<file path="src/rtl/ps2_host_tx.sv">
// Host-to-device PS/2 byte transmitter with open-drain drive-low enables.
// Optional build macro PS2_TX_ACK_CHECK_EN: a device NACK at the ACK bit raises tx_err.
module ps2_host_tx #(
  parameter int INHIBIT_CYCLES = 12000,
  parameter int START_TIMEOUT  = 1500000,
  parameter int BIT_TIMEOUT    = 200000
) (
  input  logic       clk_100mhz,
  input  logic       rst_n,
  input  logic       tx_valid,
  input  logic [7:0] tx_data,
  output logic       tx_ready,
  input  logic       ps2_clk_i,
  input  logic       ps2_data_i,
  output logic       ps2_clk_drive_low,
  output logic       ps2_data_drive_low,
  output logic       busy,
  output logic       tx_done,
  output logic       tx_err
);

  typedef enum logic [2:0] {
    S_IDLE, S_INHIBIT, S_RTS, S_SHIFT, S_ACK, S_WAIT_IDLE
  } state_t;

  state_t      state_reg, state_next;
  logic        clk_meta_reg, clk_sync_reg, clk_prev_reg;
  logic        data_meta_reg, data_sync_reg;
  logic [7:0]  byte_reg, byte_next;
  logic        parity_reg, parity_next;
  logic [3:0]  bit_cnt_reg, bit_cnt_next;
  logic [20:0] wdog_reg, wdog_next;
  logic        data_low_reg, data_low_next;
  logic        done_reg, done_next;
  logic        err_reg, err_next;
  logic        fe;
`ifdef PS2_TX_ACK_CHECK_EN
  logic        ack_reg, ack_next;
`endif

  assign fe = clk_prev_reg & ~clk_sync_reg;

  // Synchronizers idle high so a released bus never looks like an edge after reset.
  always_ff @(posedge clk_100mhz or negedge rst_n) begin
    if (!rst_n) begin
      clk_meta_reg  <= 1'b1;
      clk_sync_reg  <= 1'b1;
      clk_prev_reg  <= 1'b1;
      data_meta_reg <= 1'b1;
      data_sync_reg <= 1'b1;
    end else begin
      clk_meta_reg  <= ps2_clk_i;
      clk_sync_reg  <= clk_meta_reg;
      clk_prev_reg  <= clk_sync_reg;
      data_meta_reg <= ps2_data_i;
      data_sync_reg <= data_meta_reg;
    end
  end

  always_ff @(posedge clk_100mhz or negedge rst_n) begin
    if (!rst_n) begin
      state_reg    <= S_IDLE;
      byte_reg     <= '0;
      parity_reg   <= 1'b0;
      bit_cnt_reg  <= '0;
      wdog_reg     <= '0;
      data_low_reg <= 1'b0;
      done_reg     <= 1'b0;
      err_reg      <= 1'b0;
    end else begin
      state_reg    <= state_next;
      byte_reg     <= byte_next;
      parity_reg   <= parity_next;
      bit_cnt_reg  <= bit_cnt_next;
      wdog_reg     <= wdog_next;
      data_low_reg <= data_low_next;
      done_reg     <= done_next;
      err_reg      <= err_next;
    end
  end

`ifdef PS2_TX_ACK_CHECK_EN
  always_ff @(posedge clk_100mhz or negedge rst_n) begin
    if (!rst_n) ack_reg <= 1'b0;
    else        ack_reg <= ack_next;
  end
`endif

  always_comb begin
    state_next    = state_reg;
    byte_next     = byte_reg;
    parity_next   = parity_reg;
    bit_cnt_next  = bit_cnt_reg;
    wdog_next     = wdog_reg + 21'd1;
    data_low_next = data_low_reg;
    done_next     = 1'b0;
    err_next      = 1'b0;
`ifdef PS2_TX_ACK_CHECK_EN
    ack_next      = ack_reg;
`endif
    case (state_reg)
      S_IDLE: begin
        data_low_next = 1'b0;
        if (tx_valid) begin
          byte_next    = tx_data;
          parity_next  = ~^tx_data;
          bit_cnt_next = '0;
          state_next   = S_INHIBIT;
        end
      end
      S_INHIBIT: begin
        if (wdog_reg == 21'(INHIBIT_CYCLES - 1)) begin
          data_low_next = 1'b1;
          state_next    = S_RTS;
        end
      end
      S_RTS: begin
        if (fe) begin
          data_low_next = ~byte_reg[0];
          bit_cnt_next  = 4'd1;
          state_next    = S_SHIFT;
        end else if (wdog_reg == 21'(START_TIMEOUT - 1)) begin
          data_low_next = 1'b0;
          done_next     = 1'b1;
          err_next      = 1'b1;
          state_next    = S_IDLE;
        end
      end
      S_SHIFT: begin
        if (fe) begin
          bit_cnt_next = bit_cnt_reg + 4'd1;
          if (bit_cnt_reg == 4'd9) begin
            data_low_next = 1'b0;
            state_next    = S_ACK;
          end else if (bit_cnt_reg == 4'd8) begin
            data_low_next = ~parity_reg;
          end else begin
            data_low_next = ~byte_reg[bit_cnt_reg[2:0]];
          end
        end else if (wdog_reg == 21'(BIT_TIMEOUT - 1)) begin
          data_low_next = 1'b0;
          done_next     = 1'b1;
          err_next      = 1'b1;
          state_next    = S_IDLE;
        end
      end
      S_ACK: begin
        if (fe) begin
          bit_cnt_next = bit_cnt_reg + 4'd1;
`ifdef PS2_TX_ACK_CHECK_EN
          ack_next     = data_sync_reg;
`endif
          state_next   = S_WAIT_IDLE;
        end else if (wdog_reg == 21'(BIT_TIMEOUT - 1)) begin
          done_next  = 1'b1;
          err_next   = 1'b1;
          state_next = S_IDLE;
        end
      end
      S_WAIT_IDLE: begin
        if (clk_sync_reg && data_sync_reg) begin
          done_next  = 1'b1;
`ifdef PS2_TX_ACK_CHECK_EN
          err_next   = ack_reg;
`else
          err_next   = 1'b0;
`endif
          state_next = S_IDLE;
        end else if (wdog_reg == 21'(BIT_TIMEOUT - 1)) begin
          done_next  = 1'b1;
          err_next   = 1'b1;
          state_next = S_IDLE;
        end
      end
      default: begin
        data_low_next = 1'b0;
        state_next    = S_IDLE;
      end
    endcase
    // Our own clock pull-down produces a falling edge during INHIBIT; it must not stretch the hold time.
    if (state_next != state_reg || state_reg == S_IDLE || (fe && state_reg != S_INHIBIT))
      wdog_next = '0;
  end

  assign tx_ready           = (state_reg == S_IDLE);
  assign busy               = (state_reg != S_IDLE);
  assign ps2_clk_drive_low  = (state_reg == S_INHIBIT);
  assign ps2_data_drive_low = data_low_reg;
  assign tx_done            = done_reg;
  assign tx_err             = err_reg;

endmodule

</file>
<file path="config.mk">
export PLATFORM = ihp-sg13g2
export DESIGN_NAME = ps2_host_tx
export DESIGN_NICKNAME = d
export VERILOG_FILES = /design/src/rtl/ps2_host_tx.sv
export SDC_FILE = /design/constraint.sdc
export NUM_CORES = 1
export LEC_CHECK = 0
export ABC_AREA = 1
export BUFFER_PORTS_ARGS = -buffer_cell sg13g2_buf_2
export CAP_MARGIN = 20
export CORE_MARGIN = 20
export CORE_UTILIZATION = 50
export CTS_CLUSTER_DIAMETER = 80
export CTS_CLUSTER_SIZE = 7
export DETAILED_ROUTE_END_ITERATION = 16
export GPL_ROUTABILITY_DRIVEN = 0
export PLACE_DENSITY_LB_ADDON = 0.25
export SYNTH_ARGS = -nofsm -noshare
export SYNTH_HDL_FRONTEND = slang
export SYNTH_SLANG_ARGS = --single-unit
</file>
<file path="constraint.sdc">
create_clock -name clk_100mhz -period 1.75 [get_ports clk_100mhz]
set_clock_uncertainty 0.05 [all_clocks]
set_input_delay 0.175 -clock clk_100mhz [delete_from_list [all_inputs] [get_ports clk_100mhz]]
set_output_delay 0.175 -clock clk_100mhz [all_outputs]
set_load 0.02 [all_outputs]
</file>
==> results of run 1 <==
placed cells by master, fill, tap and decap left out:
cell           Yosys  routed
a21o_1             1       1
nor2_1            38      38
dlygate4sd3_1      0       2
and3_1             1       1
buf_4              0      10
nand3b_1           3       3
nand4_1           13      13
a21oi_1           10      10
o21ai_1           16      16
inv_2              1       1
nand2b_1           4       4
nor3_1             4       4
nand2_2            2       3
xor2_1             1       1
and2_1             4       4
nand3_1           12      12
nor2_2             2       2
buf_2              0      20
dfrbpq_1          45      44
buf_1              2      24
inv_1             39      42
nor4_2             1       2
xnor2_1           10      10
nand2_1           38      37
dfrbpq_2           0       1
nor2b_1            6       6
a22oi_1            2       2
nor2b_2            1       1
mux2_1             7       7
nor4_1            15      14
nor3_2             3       3
final cells by class:
class	count	area [µm²]
Fill cell	422	3160
Sequential cell	45	2210
Multi-Input combinational cell	194	1880
Timing Repair Buffer	47	403
Inverter	40	220
Clock buffer	9	131
Clock inverter	3	16.3
how the worst max path moves through the flow:
stage	from	end	slack, ns	depth (start not counted)
3_5_place_dp	wdog_reg[0]	wdog_reg[19]	0.12	11
5_1_grt	wdog_reg[1]	wdog_reg[7]	-0.02	12
4_1_cts	wdog_reg[0]	wdog_reg[19]	0.09	11
3_3_place_gp	wdog_reg[0]	wdog_reg[20]	0.14	10
2_1_floorplan	state_reg[2]	wdog_reg[20]	0.13	12
6_report	wdog_reg[0]	wdog_reg[20]	0.10	10
through the flow:
stage / hold WS [ns] / TNS, ns / cells / setup WS, ns / total power, W
after floorplan: 0.134 / 0 / 281 / 0.131 / 0.00144
after CTS: 0.0773 / 0 / 334 / 0.0922 / 0.00189
after global placement: 0.135 / 0 / 320 / 0.144 / 0.00147
final: 0.0858 / 0 / 338 / 0.101 / 0.00187
after global routing: 0.0651 / -0.141 / 338 / -0.0238 / 0.00194
after detailed placement: 0.136 / 0 / 320 / 0.119 / 0.00148
worst max-delay path, cell delays in order, from the launching register on:
cell and delay, ns:
dfrbpq_2 0.21, nand3_1 0.14, nor3_2 0.15, nand4_1 0.12, buf_2 0.12, nor3_2 0.09, nand4_1 0.18, nor3_2 0.21
nand3_1 0.12, nand2_1 0.06, nor2b_2 0.09
power by group:
group | internal, W | switching, W
logic | 0.0000324 | 0.0000381
registers | 0.00139 | 0.00000619
clock network | 0.000194 | 0.000217
cells in the mapped netlist, types with 4 or more instances:
library cell   n  area share
a21oi_1       10       0.021
and2_1         4      0.0084
dfrbpq_1      45        0.51
inv_1         39       0.049
mux2_1         7       0.030
nand2_1       38       0.064
nand2b_1       4      0.0084
nand3_1       12       0.025
nand4_1       13       0.033
nor2_1        38       0.064
nor2b_1        6       0.013
nor3_1         4      0.0084
nor4_1        15       0.038
o21ai_1       16       0.034
xnor2_1       10       0.034
cells by family after synthesis:
| logic type | Yosys count |
|---|---|
| simple gates | 147 |
| mux | 7 |
| compound gates | 29 |
| xor+xnor | 11 |
| flops | 45 |
| buf+inv | 42 |
what timing repair did:
item,4_1_cts,5_1_grt
hold endpoints to repair,2,0
setup buffers,0,4
hold buffers,2,0
gates resized for setup,0,4
setup endpoints to repair,0,21
metal layers:
metal | up-vias | track usage | part of all wire
Metal5 | - | 0 | 0.0064
Metal4 | 3 | 0 | 0.031
Metal3 | 36 | 0.0923 | 0.44
Metal2 | 892 | 0.144 | 0.52
Metal1 | 1086 | - | -
==> results_dict.tcl, run 1 <==
set metrics [dict create \
    crit_type "register to register" \
    finalCritPeriodShare 0.942 \
    min_period_ns 1.65 \
    cts_made_buffers 9 \
    wire_per_inst_um 20.8 \
    max_freq_mhz 606 \
    die_area_um2 17600 \
    critPathArrivalTime_ns 1.71 \
    setup_violations 0 \
    drt_iter0_drc 125 \
    grt_pass1_wl_um 11400 \
    finalNetCount 350 \
    syn_area_um2 4300 \
    drive_gt1_frac 0.127 \
    worstHoldPathType "primary input to async pin" \
    synth_cells 281 \
    clkSinkCount 45 \
    power.leakage_nw 221 \
    ys_warn_count 1 \
    port-buffer-count 18 \
    outcome "finished, final reports clean" \
    synth.avg_cell_area_um2 15.3 \
    grt_max_degree 9 \
    wl_metal3_um 3110 \
    slew_headroom 0.896 \
    maxCapViolCount 0 \
    initial_core_util 0.537 \
    ys_ff_latch 45 \
    wl_metal4_um 219 \
    clockBufferDepth 2 \
    die_h_um 133 \
    syn-num-nets 294 \
    required_ns 1.81 \
    core_area_um2 8010 \
    hold_violations 0 \
    cp_max_fo 5 \
    taps 0 \
    grt_antenna_before_repair 0 \
    io_pins 19 \
    drv_slew 0 \
    wl_um 7040 \
    max-vdd-ir-drop_mv 3.33 \
    antenna_cells 0 \
    yosysSeqAreaShare 0.512 \
    utilization 0.606 \
    startpoint_type "register" \
    rrSetupSlack_ns 0.10 \
    timing.rr.end "wdog_reg[20]" \
    synthXorXnorAreaFrac 0.0371 \
    drv_fanout 0 \
    path_clk_slew_ns 0.04 \
    via_count 2017 \
    dr.pass1.iters 4 \
    fp.dieW_um 133 \
    cts-htree-levels 3 \
    gr-total-overflow 0 \
    synth_compound_area_frac 0.0628 \
    vias_per_cell 5.97 \
    metal2Wirelength_um 3660 \
    cts_tree "built" \
    dpl.hpwl_um 5410 \
    design_area_um2 4850 \
    crit_path_end_kind "register" \
    clk_latency_ns 0.23 \
    reg2regPathDepth 10 \
    row_count 23 \
    synthSimpleGateAreaFrac 0.304 \
    grt_pass1_vias 1985 \
    track_usage 0.0574 \
    synthMuxAreaShare 0.0295 \
    drc_errors 0 \
    powerDensity_nw_per_um2 386 \
    ys_types 27 \
    tightest_slew_ns 0.261 \
    largest_reg_flops 21 \
    ctsRootBufferMaster "buf_4" \
    r2r_start "wdog_reg[0]" \
    ys.flop_type "dfrbpq_1" \
    dpl_cell_area_um2 4630 \
    synth_comb_area_leader "simple AND/OR/NAND/NOR gates" \
    area_growth_pct 12.8 \
    final_antenna_net_count 0 \
]
(Power assumes the default switching activity.)
==> inputs of run 2 (changes only) <==
--- a/config.mk
+++ b/config.mk
@@ -6,13 +6,13 @@
 export NUM_CORES = 1
 export LEC_CHECK = 0
 export ABC_AREA = 1
-export BUFFER_PORTS_ARGS = -buffer_cell sg13g2_buf_2
 export CAP_MARGIN = 20
 export CORE_MARGIN = 20
 export CORE_UTILIZATION = 50
 export CTS_CLUSTER_DIAMETER = 80
 export CTS_CLUSTER_SIZE = 7
 export DETAILED_ROUTE_END_ITERATION = 16
+export DONT_BUFFER_PORTS = 1
 export GPL_ROUTABILITY_DRIVEN = 0
 export PLACE_DENSITY_LB_ADDON = 0.25
 export SYNTH_ARGS = -nofsm -noshare
==> run 2 against run 1 <==
The flow now finishes with violations (fanout limit). Via count decreased by 0.40%. Routed wire length increased by 4.0%. Sequential cell count unchanged. Power about the same.
==> results_dict.tcl, run 2 (synthesis results as in run 1) <==
set metrics [dict create \
    worstHoldPathCells 2 \
    slew_headroom 0.723 \
    placed_cells 297 \
    port-buffer-count 0 \
    metal2Wirelength_um 3760 \
    clkSinkCount 45 \
    setup_violations 0 \
    final_common_cell "dfrbpq_1" \
    grt_antenna_before_repair 0 \
    cp_slowest_stage_delay_ns 0.22 \
    hold_violations 0 \
    startpoint_type "register" \
    antenna_cells 0 \
    drc_errors 0 \
    crit_slowest_cell "nor3_2" \
    row_count 23 \
    utilization 0.602 \
    min_to "byte_reg[3]" \
    final_cell_mix "dfrbpq_1, inv_1, nor2_1, nand2_1, buf_1" \
    clk_latency_ns 0.23 \
    fp.dieW_um 133 \
    holdCritStartpoint "tx_data[3]" \
    max-vdd-ir-drop_mv 4.34 \
    rsz0062_at_grt "yes" \
    wl_metal3_um 3390 \
    cts_tree "built" \
    wire_per_inst_um 22.3 \
    die_h_um 133 \
    largest_reg_flops 21 \
    cts_made_buffers 9 \
    dpl_cell_area_um2 4420 \
    power.leakage_nw 224 \
    grt_max_degree 46 \
    critical_path_buf_inv_count 1 \
    tightest_slew_ns 0.695 \
    die_area_um2 17600 \
    drive_gt1_frac 0.0915 \
    crit_top_cell "nor3_2" \
    r2r_start "wdog_reg[2]" \
    area_growth_pct 12.1 \
    track_usage 0.0572 \
    gr-total-overflow 0 \
    rrSetupSlack_ns 0.09 \
    grt_pass1_vias 1976 \
    via_count 2009 \
    cp_cell_sequence "nand3_1, nor3_2, nand4_1, buf_2, nor3_2, nand4_1, nor3_2, nand3_1, nand2_1, nor2b_2" \
    maxCapViolCount 0 \
    drv_fanout 3 \
    dpl.hpwl_um 5170 \
    initial_core_util 0.537 \
    timing.rr.end "wdog_reg[20]" \
    drv_slew 0 \
    critPathArrivalTime_ns 1.72 \
    max_freq_mhz 604 \
    finalNetCount 340 \
    outcome "complete, but fails checks" \
    reg2regPathDepth 10 \
    fin_setup_tns_ns 0 \
    cp_max_fo 5 \
    required_ns 1.81 \
    crit_path_end_kind "register" \
    design_area_um2 4820 \
    min_period_ns 1.66 \
    drt_iter0_drc 125 \
    powerDensity_nw_per_um2 388 \
    ctsRootBufferMaster "buf_4" \
    critPathTopFamily "simple AND/OR/NAND/NOR gates" \
    finalCritPeriodShare 0.946 \
    hold_ws_ns 0.0215 \
    final_antenna_net_count 0 \
    path_clk_slew_ns 0.05 \
    taps 0 \
    violations "fanout limit" \
    cts-htree-levels 3 \
    layout.cells.non_filler 328 \
    worstHoldPathType "primary input to register" \
    dr.pass1.iters 4 \
    vias_per_cell 6.13 \
    fillers 408 \
    core_area_um2 8010 \
    clockBufferDepth 2 \
    wl_metal4_um 176 \
    grt_pass1_wl_um 11400 \
    crit_type "register to register" \
    io_pins 19 \
    wl_um 7320 \
]
run 2: cell count changes in the layout (fill, tap and decap cells not counted), sizes merged:
cell,before,now
dlygate4sd3,2,8
buf,54,38
run 2: metrics by stage:
step	setup WS [ns]	power [W]
after floorplan	0.131	0.00144
after global placement	0.126	0.00145
after detailed placement	0.0942	0.00145
after CTS	0.0906	0.00186
after global routing	-0.0599	0.00193
final	0.0938	0.00187
run 2: cell type report:
class                   count  area [µm²]  area share
flip-flops and latches     45        2210       0.458
multi-input cells         194        1900       0.393
repair buffers             37         354      0.0733
inverters                  40         220      0.0455
clock buffers               9         131      0.0271
clock inverters             3        16.3     0.00338
run 2: power by group:
part | internal, W | switching [W]
registers | 0.00139 | 0.00000655
clock network | 0.000194 | 0.000222
logic | 0.0000303 | 0.0000344
total | 0.00161 | 0.000263
run 2: worst reg2reg max path: stages, from the launching register on:
cell and delay (ns):
dfrbpq_1 0.19, nand3_1 0.14, nor3_2 0.17, nand4_1 0.15
buf_2 0.11, nor3_2 0.08, nand4_1 0.16, nor3_2 0.22
nand3_1 0.14, nand2_1 0.05, nor2b_2 0.09
run 2: worst max path at each step:
stage / from / to / slack [ns] / depth (start not counted)
final: wdog_reg[2] / wdog_reg[20] / 0.09 / 10
after global routing: wdog_reg[2] / wdog_reg[20] / -0.06 / 10
after CTS: wdog_reg[0] / wdog_reg[20] / 0.09 / 10
after detailed placement: wdog_reg[0] / wdog_reg[20] / 0.09 / 10
after global placement: wdog_reg[12] / wdog_reg[1] / 0.13 / 12
after floorplan: state_reg[2] / wdog_reg[20] / 0.13 / 12
run 2: timing repair:
item | CTS | global route
hold endpoints to repair | 2 | 13
hold buffers | 2 | 6
endpoints found under the setup margin | 0 | 21
setup buffers | 0 | 11
gates resized for setup | 0 | 8
run 2: metal layers:
layer | share of wire | GRT usage
Metal2 | 0.51 | 0.135
Metal3 | 0.46 | 0.0978
Metal4 | 0.024 | 0
Metal5 | 0 | 0
==> inputs of run 3 (changes only) <==
--- a/config.mk
+++ b/config.mk
@@ -5,7 +5,6 @@
 export SDC_FILE = /design/constraint.sdc
 export NUM_CORES = 1
 export LEC_CHECK = 0
-export ABC_AREA = 1
 export CAP_MARGIN = 20
 export CORE_MARGIN = 20
 export CORE_UTILIZATION = 50
==> constraint.sdc (replaced) <==
create_clock -name clk_100mhz -period 2.08 [get_ports clk_100mhz]
set_clock_uncertainty 0.05 [all_clocks]
set_input_delay 0.208 -clock clk_100mhz [delete_from_list [all_inputs] [get_ports clk_100mhz]]
set_output_delay 0.208 -clock clk_100mhz [all_outputs]
set_load 0.02 [all_outputs]
==> run 3 against run 2 <==
The run now ends clean. Highest routed layer unchanged. Routed wire length fell by 5.9%. Critical endpoint is now wdog_reg[18]. First-iteration DRC count fell by 34%. Clock power fell by 13%. Critical path type unchanged.
==> results_dict.tcl, run 3 <==
set metrics [dict create \
    clk_latency_ns 0.23 \
    yosysSeqAreaShare 0.503 \
    cp_max_fo 8 \
    layout.cells.non_filler 279 \
    ctsRootBufferMaster "buf_4" \
    crit_slowest_cell "nor4_1" \
    core_area_um2 8450 \
    dr.pass1.iters 4 \
    wl_um 6890 \
    required_ns 2.15 \
    synth_area_leaders "dfrbpq_1, xnor2_1, mux2_1" \
    drive_gt1_frac 0.0358 \
    rsz0062_at_grt "no" \
    worstHoldPathType "primary input to async pin" \
    r2r_start "wdog_reg[0]" \
    setup_violations 0 \
    finalCritPeriodShare 0.869 \
    drv_slew 0 \
    clockBufferDepth 2 \
    critPathTopFamily "simple AND/OR/NAND/NOR gates" \
    synth_comb_area_leader "simple AND/OR/NAND/NOR gates" \
    die_h_um 134 \
    synth_compound_area_frac 0.0716 \
    synth_area_leader_cell "dfrbpq_1" \
    drt_iter0_drc 83 \
    outcome "finished, final reports clean" \
    swShare 0.134 \
    critical_path_buf_inv_count 1 \
    rrSetupSlack_ns 0.27 \
    synthMuxAreaShare 0.0501 \
    clockPowerShare 0.234 \
    timing.rr.end "wdog_reg[18]" \
    cts-htree-levels 3 \
    io_pins 19 \
    startpoint_type "register" \
    initial_core_util 0.519 \
    ctsResizeCount 0 \
    synth_most_common_cell "dfrbpq_1" \
    synth.avg_cell_area_um2 16.9 \
    via_count 1869 \
    max-vdd-ir-drop_mv 4.68 \
    synthTopCellsByCount "dfrbpq_1, nand2_1, nor2_1" \
    grt_pass1_wl_um 11300 \
    path_clk_slew_ns 0.05 \
    antenna_cells 0 \
    grt_pass1_vias 1910 \
    seqPwrFrac 0.752 \
    cp_slowest_stage_delay_ns 0.39 \
    hold_violations 0 \
    dpl.hpwl_um 5030 \
    design_area_um2 4590 \
    cp_cell_sequence "nand4_1, nor4_1, nand4_1, nand2_1, a221oi_1, buf_1, and2_1" \
    taps 0 \
    syn_area_um2 4380 \
    crit_top_cell "nand4_1" \
    critPathArrivalTime_ns 1.88 \
    synthSimpleGateAreaFrac 0.260 \
    synthXorXnorAreaFrac 0.0894 \
    syn-num-nets 273 \
    cts_tree "built" \
    reg2regPathDepth 7 \
    final_cell_mix "dfrbpq_1, nand2_1, nor2_1, xnor2_1, and2_1" \
    grt_max_degree 46 \
    finalNetCount 291 \
    final_antenna_net_count 0 \
    tightest_slew_ns 0.455 \
    power.leakage_nw 263 \
    port-buffer-count 0 \
    clkSinkCount 45 \
    cts_made_buffers 9 \
    min_period_ns 1.81 \
    wire_per_inst_um 24.7 \
    ys_warn_count 1 \
    maxCapViolCount 0 \
    p_comb_frac 0.013 \
    crit_path_end_kind "register" \
    final_common_cell "dfrbpq_1" \
    die_area_um2 17900 \
    max_freq_mhz 553 \
    track_usage 0.0568 \
    row_count 24 \
    ctsHoldBuffers 2 \
    ys.flop_type "dfrbpq_1" \
    drv_fanout 0 \
    crit_type "register to register" \
    synth_cells 260 \
    grt_antenna_before_repair 0 \
    drc_errors 0 \
    p_total_w 0.00154 \
    utilization 0.543 \
    dpl_cell_area_um2 4410 \
    p_sw_w 0.000207 \
    largest_reg_flops 21 \
    cts_setup_buffers 0 \
    ys_ff_latch 45 \
    slew_headroom 0.819 \
    ys_types 28 \
    fin_setup_tns_ns 0 \
    gr-total-overflow 0 \
    placed_cells 265 \
    powerDensity_nw_per_um2 336 \
    intPower_w 0.00133 \
    area_growth_pct 4.72 \
    fp.dieW_um 134 \
    vias_per_cell 6.70 \
    netlist.area_leader.share 0.503 \
]
## run 3: final cells by class
class,instances,area [µm²]
inverter,10,54.4
clock inverter,3,16.3
sequential,45,2200
clock buffer,9,131
multi-input combinational,198,2060
timing repair buffer,14,120
fill,460,3860
## run 3: power groups by stage
| stage | clock [W] | sequential [W] | combinational, W |
|---|---|---|---|
| 3_3_place_gp | 0 | 0.00117 | 0.0000187 |
| 2_1_floorplan | 0 | 0.00117 | 0.0000161 |
| 6_report | 0.000361 | 0.00116 | 0.0000207 |
| 3_5_place_dp | 0 | 0.00117 | 0.0000183 |
| 4_1_cts | 0.000370 | 0.00116 | 0.0000206 |
| 5_1_grt | 0.000400 | 0.00116 | 0.0000226 |
## run 3: layer usage
layer	vias up	wire [µm]	global-route usage
Metal5	-	0	0
Metal4	0	186	0
Metal1	965	-	-
Metal2	867	3200	0.128
Metal3	37	3510	0.102
## run 3: per-stage QoR
stage | hold WS, ns | setup slack, ns
after floorplan | 0.134 | 0.525
after global placement | 0.136 | 0.302
after detailed placement | 0.134 | 0.266
after CTS | 0.0235 | 0.254
after global routing | 0.00891 | 0.0613
final | 0.0222 | 0.272
## run 3: how the worst max path moves through the flow
stage / start / end / depth (start not counted)
2_1_floorplan: wdog_reg[0] / wdog_reg[8] / 8
3_3_place_gp: wdog_reg[0] / wdog_reg[18] / 7
3_5_place_dp: wdog_reg[0] / wdog_reg[18] / 7
4_1_cts: wdog_reg[0] / wdog_reg[18] / 7
5_1_grt: wdog_reg[0] / wdog_reg[6] / 7
6_report: wdog_reg[0] / wdog_reg[18] / 7
## run 3: cells by family (layout without fill, tap and decap cells)
family	Yosys count	in the layout
xor gates and xnor gates	27	27
and+or+nand+nor	128	128
AOI/OAI and AO/OA	32	32
muxes	11	11
buffers and inverters	17	36
DFF	45	45
## run 3: worst register-to-register path, stage by stage, from the launching register on
cell,delay (ns)
dfrbpq_1,0.23
nand4_1,0.30
nor4_1,0.39
nand4_1,0.22
nand2_1,0.12
a221oi_1,0.12
buf_1,0.16
and2_1,0.10
